### src/rtl/diff_window_stats.sv
// Windowed statistics over the subtractor's signed difference stream:
// per WIN_LEN accepted samples, emits sum, min, max and non-negative count.
module diff_window_stats #(
  parameter int unsigned WIN_LEN = 16
) (
  input  logic        clk,
  input  logic        rst_n,
  input  logic        clr,
  input  logic        in_valid,
  output logic        in_ready,
  input  logic [8:0]  diff,
  output logic        out_valid,
  input  logic        out_ready,
  output logic [16:0] sum,
  output logic [8:0]  min,
  output logic [8:0]  max,
  output logic [8:0]  nonneg_cnt
);

  localparam int unsigned IDX_W = (WIN_LEN > 1) ? $clog2(WIN_LEN) : 1;
  localparam int unsigned SUM_W = 17;
  localparam int unsigned D_W   = 9;
  localparam int unsigned CNT_W = 9;

  typedef enum logic {ACCUM = 1'b0, HOLD = 1'b1} state_e;

  state_e                  state_q, state_d;
  logic [IDX_W-1:0]        idx_q, idx_d;
  logic signed [SUM_W-1:0] acc_sum_q, acc_sum_d;
  logic signed [D_W-1:0]   acc_min_q, acc_min_d;
  logic signed [D_W-1:0]   acc_max_q, acc_max_d;
  logic [CNT_W-1:0]        acc_nn_q, acc_nn_d;
  logic signed [SUM_W-1:0] sum_q, sum_d;
  logic signed [D_W-1:0]   min_q, min_d;
  logic signed [D_W-1:0]   max_q, max_d;
  logic [CNT_W-1:0]        nn_q, nn_d;

  logic                    accept;
  logic                    first;
  logic                    last;
  logic signed [D_W-1:0]   diff_s;
  logic signed [SUM_W-1:0] nxt_sum;
  logic signed [D_W-1:0]   nxt_min;
  logic signed [D_W-1:0]   nxt_max;
  logic [CNT_W-1:0]        nxt_nn;

  // State register
  always_ff @(posedge clk or negedge rst_n) begin
    if (!rst_n) state_q <= ACCUM;
    else        state_q <= state_d;
  end

  // Next-state logic
  always_comb begin
    state_d = state_q;
    case (state_q)
      ACCUM:   if (accept && last) state_d = HOLD;
      HOLD:    if (out_ready)      state_d = ACCUM;
      default: state_d = ACCUM;
    endcase
  end

  // Handshake outputs decoded from registered state only (clr aborts acceptance)
  always_comb begin
    in_ready  = 1'b0;
    out_valid = 1'b0;
    case (state_q)
      ACCUM:   in_ready  = !clr && rst_n;
      HOLD:    out_valid = 1'b1;
      default: ;
    endcase
  end

  // Accumulator datapath; first sample of a window seeds min/max directly
  always_comb begin
    diff_s  = $signed(diff);
    accept  = in_valid && in_ready;
    first   = (idx_q == '0);
    last    = (idx_q == IDX_W'(WIN_LEN - 1));
    nxt_sum = acc_sum_q + SUM_W'(diff_s);
    nxt_min = (first || (diff_s < acc_min_q)) ? diff_s : acc_min_q;
    nxt_max = (first || (diff_s > acc_max_q)) ? diff_s : acc_max_q;
    nxt_nn  = acc_nn_q + CNT_W'(!diff[8]);

    idx_d     = idx_q;
    acc_sum_d = acc_sum_q;
    acc_min_d = acc_min_q;
    acc_max_d = acc_max_q;
    acc_nn_d  = acc_nn_q;
    sum_d     = sum_q;
    min_d     = min_q;
    max_d     = max_q;
    nn_d      = nn_q;

    if (state_q == ACCUM) begin
      if (clr || (accept && last)) begin
        idx_d     = '0;
        acc_sum_d = '0;
        acc_min_d = '0;
        acc_max_d = '0;
        acc_nn_d  = '0;
      end else if (accept) begin
        idx_d     = idx_q + IDX_W'(1);
        acc_sum_d = nxt_sum;
        acc_min_d = nxt_min;
        acc_max_d = nxt_max;
        acc_nn_d  = nxt_nn;
      end
      if (accept && last) begin
        sum_d = nxt_sum;
        min_d = nxt_min;
        max_d = nxt_max;
        nn_d  = nxt_nn;
      end
    end
  end

  always_ff @(posedge clk or negedge rst_n) begin
    if (!rst_n) begin
      idx_q     <= '0;
      acc_sum_q <= '0;
      acc_min_q <= '0;
      acc_max_q <= '0;
      acc_nn_q  <= '0;
      sum_q     <= '0;
      min_q     <= '0;
      max_q     <= '0;
      nn_q      <= '0;
    end else begin
      idx_q     <= idx_d;
      acc_sum_q <= acc_sum_d;
      acc_min_q <= acc_min_d;
      acc_max_q <= acc_max_d;
      acc_nn_q  <= acc_nn_d;
      sum_q     <= sum_d;
      min_q     <= min_d;
      max_q     <= max_d;
      nn_q      <= nn_d;
    end
  end

  assign sum        = sum_q;
  assign min        = min_q;
  assign max        = max_q;
  assign nonneg_cnt = nn_q;

endmodule

### config.mk
export PLATFORM = ihp-sg13g2
export DESIGN_NAME = diff_window_stats
export DESIGN_NICKNAME = d
export VERILOG_FILES = /design/src/rtl/diff_window_stats.sv
export SDC_FILE = /design/constraint.sdc
export NUM_CORES = 1
export LEC_CHECK = 0
export ABC_CLOCK_PERIOD_IN_PS = 4700
export BUFFER_PORTS_ARGS = -buffer_cell sg13g2_buf_2
export CAP_MARGIN = 10
export CELL_PAD_IN_SITES_DETAIL_PLACEMENT = 1
export CELL_PAD_IN_SITES_GLOBAL_PLACEMENT = 1
export CORE_MARGIN = 20
export CORE_UTILIZATION = 51
export DETAILED_ROUTE_END_ITERATION = 10
export GPL_TIMING_DRIVEN = 0
export PLACE_DENSITY = 0.95
export SETUP_SLACK_MARGIN = 0.1
export SLEW_MARGIN = 20
export SYNTH_ARGS = -nofsm -noshare
export SYNTH_HDL_FRONTEND = slang
export SYNTH_SLANG_ARGS = --single-unit
export TNS_END_PERCENT = 50
### constraint.sdc
create_clock -name clk -period 4.7 [get_ports clk]
set_input_delay 0.235 -clock clk [delete_from_list [all_inputs] [get_ports clk]]
set_output_delay 0.235 -clock clk [all_outputs]
set_load 0.005 [all_outputs]
==> results of run 1 <==
stage by stage:
stage | power, mW | cells | worst slack, ns | hold WS, ns | utilization [%]
after detailed placement | 1.405 | 673 | 2.026 | 0.2783 | 57.24
after floorplan | 1.329 | 580 | 3.015 | 0.2625 | -
final | 1.860 | 693 | 2.356 | 0.04448 | 59.50
after global placement | 1.382 | 632 | 1.852 | 0.2720 | 55.60
after global routing | 1.915 | 693 | 2.210 | 0.01151 | 59.50
after CTS | 1.862 | 693 | 2.381 | 0.03784 | 59.50
critical path: cells and delay by family:
family / cells / cell delay (ns)
buffers and inverters: 10 / 1.53
AO/OA/AOI/OAI: 1 / 0.05
AND/OR/NAND/NOR: 6 / 0.75
kinds of logic (layout without fill, tap and decap cells):
logic type / Yosys count / in the layout / synth area share, %
xor+xnor: 35 / 35 / 5.297
simple gates: 201 / 201 / 17.78
flops: 93 / 93 / 47.50
buf+inv: 69 / 182 / 6.867
compound gates: 144 / 144 / 15.26
mux: 38 / 38 / 7.284
power groups by stage:
stage          Sequential [mW]  Clock [mW]  Combinational, mW
4_1_cts                   1.13       0.466              0.261
3_5_place_dp              1.15           0              0.259
2_1_floorplan             1.14           0              0.188
3_3_place_gp              1.15           0              0.236
6_report                  1.14       0.460              0.264
5_1_grt                   1.14       0.491              0.287
cells in the final DEF, fill, tap and decap left out, types with 26 or more instances in the layout:
master,count
dfrbpq_1,93
o21ai_1,88
nand2_1,73
buf_1,67
buf_2,63
mux2_1,33
nor2_1,30
xnor2_1,28
a21o_1,27
nor3_1,26
flip-flops by register name, indices dropped and copies added (netlist names):
register and cells:
acc_sum_q 17, sum 17, max 9, acc_nn_q 9, nonneg_cnt 9, min 9, acc_min_q 9, state_q 1
acc_max_q 9, idx_q 4
path summary, 6_finish.rpt:
check / startpoint / end / slack [ns] / depth (start not counted)
min: out_ready / state_q / 0.04 / 2
min reg2reg: min[7] / min[7] / 0.28 / 2
max: rst_n / nonneg_cnt[1] / 2.36 / 17
min in group asynchronous: rst_n / sum[5] / 0.43 / 3
max in group asynchronous: rst_n / sum[6] / 3.73 / 5
max reg2reg: state_q / nonneg_cnt[1] / 2.60 / 14
metal layers:
layer / vias up / part of all wire, % / track usage (%) / wire, microns
Metal3: 159 / 43 / 14.83 / 9471
Metal5: - / 0.17 / 0 / 37
Metal1: 2271 / - / - / -
Metal2: 2206 / 52 / 24.36 / 11470
Metal4: 5 / 4.5 / 0.2186 / 992
area by class of cell:
class | instances | area [sq um]
fillers | 1205 | 7330
repair buffers | 93 | 769.3
inverters | 20 | 110.7
multi-input cells | 418 | 4376
clock buffers | 17 | 391.9
clock inverters | 3 | 16.33
flip-flops and latches | 93 | 4556
plain buffers | 49 | 547.9
==> flow_metrics.tcl, run 1 <==
set metrics [dict create \
    outcome "complete, but fails checks" \
    violations "fanout limit" \
    slew_headroom_pct 77.03 \
    crit_chain "buf_2, buf_1, buf_1, buf_1, and3_1, and2_1, buf_1, and3_1, and2_1, nand2_1, buf_1, buf_2, buf_1, buf_1, buf_1, nand2_1, o21ai_1" \
    netSwitchingPower_mw 0.3739 \
    synth_top_cell_area_share_pct 47.50 \
    cts_resized 0 \
    grt_pass1_vias 4883 \
    worstPathRequired_ns 4.91 \
    cts_buffers 17 \
    cts_root_buffer "buf_4" \
    drt_iter0_markers 250 \
    ir_drop_mv 2.408 \
    antenna_found_initial 0 \
    num_vias 4641 \
    io_buffer_count 52 \
    fin_tns_setup_ns 0 \
    die_width_microns 177.1 \
    tightestPinTransition_ns 0.5760 \
    synth_cell_types 35 \
    ys_seq_elements 93 \
    syn_avg_cell_area_sq_um 16.54 \
    cpMaxStageDelayCell "buf_1" \
    dpl_cell_area_sq_um 10360 \
    die-area_sq_um 31380 \
    end_kind "flop" \
    drive_gt1_share_pct 14.57 \
    synth.top_cells.by_count "93 x dfrbpq_1, 88 x o21ai_1, 73 x nand2_1, 33 x mux2_1, 30 x nor2_1" \
    clkSlewWorstSetupHoldPaths_ns 0.04 \
    netlist_area_sq_um 9591 \
    start_kind "input port" \
    die_h_microns 177.1 \
    yosysTopAreaCell "dfrbpq_1" \
    grt-ovfl-total 0 \
    p_per_area_nw_per_um2 172.7 \
    syn2layout_area_growth_pct 12.28 \
    drv_slew 0 \
    postLayoutCellArea_sq_um 10770 \
    crit_top_cell "buf_1" \
    num_rows 35 \
    h-tree-depth 4 \
    leakage_nw 443.6 \
    core_sq_um 18100 \
    boundaryPins 60 \
    final.setup_skew_ns 0.009284 \
    syn-num-nets 594 \
    p_int_mw 1.486 \
    worstHoldPathType "input port to flop" \
    rsz0062_at_grt "no" \
    p_comb_share_pct 14.2 \
    grt_first_pass_wirelength_mm 34.06 \
    nWellTaps 0 \
    antenna_cells 0 \
    grt_use_total_pct 9.564 \
    synth_most_common_cell "dfrbpq_1" \
    cts_sinks 93 \
    wire_per_inst_microns 31.70 \
    gp_congestion 0.5033 \
    final_nets 706 \
    synth_ff_type "dfrbpq_1" \
    routed_wl_mm 21.97 \
    setup-violations-final 0 \
    p_clk_share_pct 24.7 \
    grt_max_degree 17 \
    drc 0 \
    cts_tree "built" \
    fmax_ghz 0.4266 \
    yosys_warnings 1 \
    critPathMaxStageDelay_ns 0.24 \
    fin_crit_sh_pct 49.88 \
    swShare_pct 20.10 \
    cap_violations 0 \
    hpwl_mm 17.05 \
    synth-seq-area-share_pct 47.50 \
    drtAntennaViolNets 0 \
    critPathMaxFanout 8 \
    start_util_pct 52.99 \
    critPathKind "input port to flop" \
    syn_inst 580 \
    postCtsHoldBufs 0 \
    drt_first_pass_iters 4 \
    min_period_ns 2.344 \
    cts_setup_buffers 0 \
    via_per_inst 6.697 \
    cts_buffer_depth 2 \
    clk_latency_ns 0.34 \
    hold_viol_final 0 \
    drv_fanout 1 \
    synth_area_leaders "dfrbpq_1 48%, o21ai_1 8.3%, mux2_1 6.2%" \
    worstPathArrival_ns 2.56 \
    seqPwrFrac_pct 61.1 \
]
No activity file was read; power rests on OpenSTA's default activity.
==> run 2: changes to the inputs <==
--- a/config.mk
+++ b/config.mk
@@ -5,16 +5,17 @@
 export SDC_FILE = /design/constraint.sdc
 export NUM_CORES = 1
 export LEC_CHECK = 0
-export ABC_CLOCK_PERIOD_IN_PS = 4700
+export ABC_AREA = 1
+export ABC_CLOCK_PERIOD_IN_PS = 2400
 export BUFFER_PORTS_ARGS = -buffer_cell sg13g2_buf_2
 export CAP_MARGIN = 10
 export CELL_PAD_IN_SITES_DETAIL_PLACEMENT = 1
 export CELL_PAD_IN_SITES_GLOBAL_PLACEMENT = 1
 export CORE_MARGIN = 20
-export CORE_UTILIZATION = 51
+export CORE_UTILIZATION = 46
 export DETAILED_ROUTE_END_ITERATION = 10
 export GPL_TIMING_DRIVEN = 0
-export PLACE_DENSITY = 0.95
+export PLACE_DENSITY = 0.89
 export SETUP_SLACK_MARGIN = 0.1
 export SLEW_MARGIN = 20
 export SYNTH_ARGS = -nofsm -noshare
==> constraint.sdc (replaced) <==
create_clock -name clk -period 2.4 [get_ports clk]
set_input_delay 0.12 -clock clk [delete_from_list [all_inputs] [get_ports clk]]
set_output_delay 0.12 -clock clk [all_outputs]
set_load 0.005 [all_outputs]
==> flow_metrics.tcl, run 2 <==
set metrics [dict create \
    outcome "complete, but fails checks" \
    violations "fanout limit" \
    end_kind "flop" \
    antenna_cells 0 \
    synth_top_cell_area_share_pct 53.34 \
    critPathMaxFanout 8 \
    final_nets 669 \
    synth_cell_types 26 \
    grt_pass1_vias 4301 \
    die_width_microns 176.3 \
    netSwitchingPower_mw 0.7769 \
    grt_use_total_pct 8.568 \
    rsz0062_at_grt "no" \
    boundaryPins 60 \
    routed_wl_mm 19.36 \
    num_rows 35 \
    top_layer "Metal4" \
    cts_sinks 93 \
    yosys_warnings 1 \
    register_area_sq_um 4556 \
    drive_gt1_share_pct 16.46 \
    start_kind "input port" \
    fin_crit_sh_pct 86.57 \
    io_buffer_count 59 \
    synth-seq-area-share_pct 53.34 \
    p_comb_share_pct 13.3 \
    swShare_pct 21.21 \
    power_mw 3.664 \
    h-tree-depth 4 \
    drv_slew 0 \
    syn2layout_area_growth_pct 14.32 \
    nWellTaps 0 \
    hpwl_mm 15.04 \
    gp_congestion 0.4948 \
    grt_first_pass_wirelength_mm 30.00 \
    clkSlewWorstSetupHoldPaths_ns 0.04 \
    yosysTopAreaCell "dfrbpq_1" \
    cts_tree "built" \
    metal2Wirelength_mm 10.45 \
    wl_metal4_microns 669 \
    ir_drop_mv 3.016 \
    core_sq_um 17970 \
    postLayoutCellArea_sq_um 9765 \
    syn_inst 540 \
    r2r-start "idx_q[1]" \
    drt_iter0_markers 214 \
    ys_seq_elements 93 \
    worstPathRequired_ns 2.61 \
    worstPathArrival_ns 2.28 \
    slew_headroom_pct 84.56 \
    synth_area_leaders "dfrbpq_1 53%, nand2_1 9.3%, o21ai_1 8.4%" \
    final.setup_skew_ns 0.004299 \
    cap_violations 0 \
    via_per_inst 6.268 \
    synth_most_common_cell "nand2_1" \
    start_util_pct 47.53 \
    multi_input_area_sq_um 3491 \
    hold_viol_final 0 \
    dpl_cell_area_sq_um 9339 \
    p_clk_share_pct 24.6 \
    grt_max_degree 17 \
    cts_buffers 17 \
    fillers 1244 \
    drc 0 \
    min_period_ns 2.078 \
    final_common_cell "nand2_1" \
    critPathKind "input port to flop" \
    p_per_area_nw_per_um2 375.2 \
    die-area_sq_um 31070 \
    die_h_microns 176.3 \
    syn_avg_cell_area_sq_um 15.82 \
    min-delay-start "diff[0]" \
    seqPwrFrac_pct 62.1 \
    netlist_area_sq_um 8542 \
    worstHoldPathType "input port to flop" \
    tightestPinTransition_ns 0.3872 \
    num_vias 4112 \
    antenna_found_initial 0 \
    grt-ovfl-total 0 \
    syn-num-nets 554 \
    cts_buffer_depth 2 \
    drt_first_pass_iters 4 \
    leakage_nw 493.1 \
    fin_tns_setup_ns 0 \
    startpoint "rst_n" \
    mostFrequentLayoutCells "110 x nand2_1, 93 x dfrbpq_1, 79 x o21ai_1" \
    cts_setup_buffers 0 \
    fmax_ghz 0.4813 \
    wire_per_inst_microns 29.52 \
    synth.top_cells.by_count "110 x nand2_1, 93 x dfrbpq_1, 79 x o21ai_1, 54 x inv_1, 40 x nor2_1" \
    clk_latency_ns 0.34 \
    drv_fanout 1 \
    p_int_mw 2.886 \
    cts_root_buffer "buf_4" \
    synth_ff_type "dfrbpq_1" \
    drtAntennaViolNets 0 \
    setup-violations-final 0 \
    wl_metal3_mm 8.245 \
]
run 2: cell types whose count changed in the layout (fill, tap and decap cells not counted), moves of 11 or more:
cell	previous run	this run
nand2_1	73	110
xnor2_1	28	16
a21oi_1	14	31
and2_1	16	0
nor2b_1	18	3
nand3_1	4	15
buf_1	67	49
inv_1	22	57
mux2_1	33	18
a21o_1	27	0
nand2_2	0	16
nor3_1	26	4
run 2: area by class of cell:
| cell class | count | share of cell area (%) |
|---|---|---|
| multi-input cells | 370 | 35.75 |
| clock inverters | 3 | 0.1672 |
| flip-flops and latches | 93 | 46.66 |
| plain buffers | 19 | 1.765 |
| inverters | 58 | 3.307 |
| repair buffers | 96 | 8.343 |
| clock buffers | 17 | 4.013 |
run 2: timing repair:
action | in CTS | in global routing
hold endpoints to repair | 1 | 0
endpoints found under the setup margin | 0 | 8
hold buffers | 1 | 0
gates resized for setup | 0 | 1
run 2: cell families after synthesis:
group / after synthesis / synth area share (%)
flops: 93 / 53.34
buf+inv: 77 / 5.799
compound gates: 121 / 13.12
simple gates: 202 / 18.99
xor+xnor: 29 / 4.928
mux: 18 / 3.823
run 2: critical path: stages:
cell	delay, ns
buf_2	0.09
buf_1	0.14
buf_1	0.15
buf_1	0.24
and3_1	0.19
nand2_1	0.12
inv_1	0.05
nand2_1	0.17
inv_2	0.11
buf_1	0.12
buf_1	0.25
buf_1	0.21
buf_2	0.20
a21oi_1	0.12
run 2: power by group through the flow:
stage	combinational, mW	clock (mW)	sequential [mW]
6_report	0.489	0.900	2.27
5_1_grt	0.543	0.969	2.28
4_1_cts	0.484	0.916	2.27
3_5_place_dp	0.478	0	2.29
3_3_place_gp	0.431	0	2.29
2_1_floorplan	0.315	0	2.28
run 2: worst paths after layout:
path                           endpoint  slack [ns]  depth (start not counted)
max                             sum[14]        0.32                         14
min                        acc_sum_q[0]        0.07                          4
max reg2reg                     sum[14]        0.45                         11
min reg2reg                      min[5]        0.30                          2
max in group asynchronous  acc_max_q[6]        1.60                          4
min in group asynchronous  acc_sum_q[4]        0.17                          2
run 2: stage by stage:
| step | hold WS [ns] | setup WS (ns) | std cells | utilization (%) |
|---|---|---|---|---|
| after floorplan | 0.1938 | 0.8002 | 540 | - |
| after global placement | 0.2542 | -0.3157 | 599 | 50.51 |
| after detailed placement | 0.2574 | -0.1216 | 635 | 51.96 |
| after CTS | 0.05450 | 0.1889 | 656 | 54.33 |
| after global routing | 0.06262 | 0.1389 | 656 | 54.34 |
| final | 0.07409 | 0.3224 | 656 | 54.34 |
run 2: layer usage:
layer | GRT usage, % | vias up
Metal4 | 0 | 0
Metal5 | 0 | -
Metal2 | 22.70 | 1964
Metal1 | - | 2067
Metal3 | 12.75 | 81
==> run 3: changes to the inputs <==
--- a/config.mk
+++ b/config.mk
@@ -14,7 +14,6 @@
 export CORE_MARGIN = 20
 export CORE_UTILIZATION = 46
 export DETAILED_ROUTE_END_ITERATION = 10
-export GPL_TIMING_DRIVEN = 0
 export PLACE_DENSITY = 0.89
 export SETUP_SLACK_MARGIN = 0.1
 export SLEW_MARGIN = 20
==> flow_metrics.tcl, run 3 (synthesis gave the netlist of run 2 again) <==
set metrics [dict create \
    hold_depth 4 \
    grt-ovfl-total 0 \
    cts_buffers 17 \
    cts_tree "built" \
    postCtsHoldBufs 1 \
    num_rows 35 \
    slew_headroom_pct 82.54 \
    tightestPinTransition_ns 0.4377 \
    h-tree-depth 4 \
    clk_latency_ns 0.34 \
    via_per_inst 6.068 \
    critPathMaxFanout 3 \
    end_kind "flop" \
    worst_slack_ns 0.4960 \
    cts_sinks 93 \
    grt_use_total_pct 7.760 \
    final_common_cell "nand2_1" \
    min-delay-start "clr" \
    fin_tns_setup_ns 0 \
    cpMaxStageDelayCell "dfrbpq_1" \
    start_util_pct 47.53 \
    drv_slew 0 \
    whs_endpoint "idx_q[1]" \
    gp_congestion 0.4955 \
    cts_buffer_depth 2 \
    critPathMaxStageDelay_ns 0.22 \
    rrSetupSlack_ns 0.50 \
    reg2reg_depth 18 \
    drt_first_pass_iters 4 \
    wl_metal3_mm 7.531 \
    ir_drop_mv 8.135 \
    die_width_microns 176.3 \
    crit_top_cell "nand2_2" \
    r2r-end "sum[15]" \
    hold_viol_final 0 \
    critPathKind "flop to flop" \
    cts_resized 0 \
    fmax_ghz 0.5252 \
    place_ws_ns 0.5174 \
    antenna_cells 0 \
    io_buffer_count 59 \
    rsz0062_at_grt "no" \
    routed_wl_mm 17.43 \
    drtAntennaViolNets 0 \
    p_per_area_nw_per_um2 377.5 \
    die-area_sq_um 31070 \
    grt_first_pass_wirelength_mm 27.55 \
    worstHoldPathType "input port to flop" \
    crit_chain "nand2_2, o21ai_1, nand2_2, nand2_2, nand2b_2, nand2b_2, nand2_2, o21ai_1, nand3_1, nand2b_2, nand4_1, nand2_2, nand3_1, nand2_2, nand3_1, nand3_1, nand3_1, nand2_1" \
    grt_max_degree 17 \
    cap_violations 0 \
    drt_iter0_markers 182 \
    wire_per_inst_microns 26.98 \
    min_period_ns 1.904 \
    nWellTaps 0 \
    violations "fanout limit" \
    fillers 1229 \
    num_vias 3920 \
    metal2Wirelength_mm 9.662 \
    drive_gt1_share_pct 15.79 \
    worstPathRequired_ns 2.62 \
    drv_fanout 1 \
    syn2layout_area_growth_pct 13.15 \
    r2r-start "acc_sum_q[0]" \
    startpoint "acc_sum_q[0]" \
    core_sq_um 17970 \
    drc 0 \
    setup-violations-final 0 \
    cts_setup_buffers 0 \
    worstPathArrival_ns 2.13 \
    fin_crit_sh_pct 79.33 \
    outcome "complete, but fails checks" \
    final.setup_skew_ns 0.003417 \
    boundaryPins 60 \
    mostFrequentLayoutCells "110 x nand2_1, 93 x dfrbpq_1, 79 x o21ai_1" \
    final_nets 659 \
    die_h_microns 176.3 \
    antenna_found_initial 0 \
    hpwl_mm 13.79 \
    start_kind "flop" \
    wl_metal4_microns 238 \
    grt_pass1_vias 4233 \
    clkSlewWorstSetupHoldPaths_ns 0.04 \
    leakage_nw 503.6 \
    cts_root_buffer "buf_4" \
]
run 3: cell count changes in the layout (fill, tap and decap cells not counted):
| cell | change |
|---|---|
| buf_2 | -3 |
| dlygate4sd3_1 | +1 |
| buf_1 | -5 |
| buf_8 | -1 |
| buf_4 | -2 |
run 3: power by group:
part	switching [mW]	total (mW)	internal (mW)
clock network	0.390	0.897	0.507
registers	0.0509	2.27	2.22
logic	0.325	0.478	0.153
run 3: critical path, delay by kind of cell (launching register included):
| family | cells | cell delay [ns] |
|---|---|---|
| AO/OA/AOI/OAI | 2 | 0.29 |
| flip-flops | 1 | 0.22 |
| AND/OR/NAND/NOR | 16 | 1.28 |
run 3: worst max path at each step:
stage          cells after the start  slack [ns]       endpoint
5_1_grt                           18        0.29        sum[15]
6_report                          18        0.50        sum[15]
2_1_floorplan                     18        0.80  acc_sum_q[16]
3_3_place_gp                      19        0.65        sum[16]
4_1_cts                           18        0.51        sum[15]
3_5_place_dp                      18        0.52        sum[15]
run 3: final cells by class:
type | count | area [sq um] | area share [%]
Clock buffer | 17 | 391.9 | 4.055
Clock inverter | 3 | 16.33 | 0.1690
Inverter | 58 | 323.0 | 3.341
Multi-Input combinational cell | 370 | 3491 | 36.12
Sequential cell | 93 | 4556 | 47.14
Timing Repair Buffer | 105 | 887.2 | 9.180
run 3: through the flow:
stage          hold slack, ns  cell area (sq um)  total power [mW]  cells  util [%]
4_1_cts             0.0008254               9649             3.659    645     53.69
3_5_place_dp           0.2657               9224             2.763    624     51.33
6_report              0.05687               9665             3.649    646     53.78
2_1_floorplan          0.1938               8542             2.597    540         -
5_1_grt               0.06705               9665             3.778    646     53.78
3_3_place_gp           0.2539               9224             2.729    624     51.33
run 3: routing by layer:
metal	part of all wire, %	track usage (%)	vias up
Metal5	0	0	-
Metal4	1.4	0	0
Metal1	-	-	2038
Metal2	55	20.04	1838
Metal3	43	11.95	44
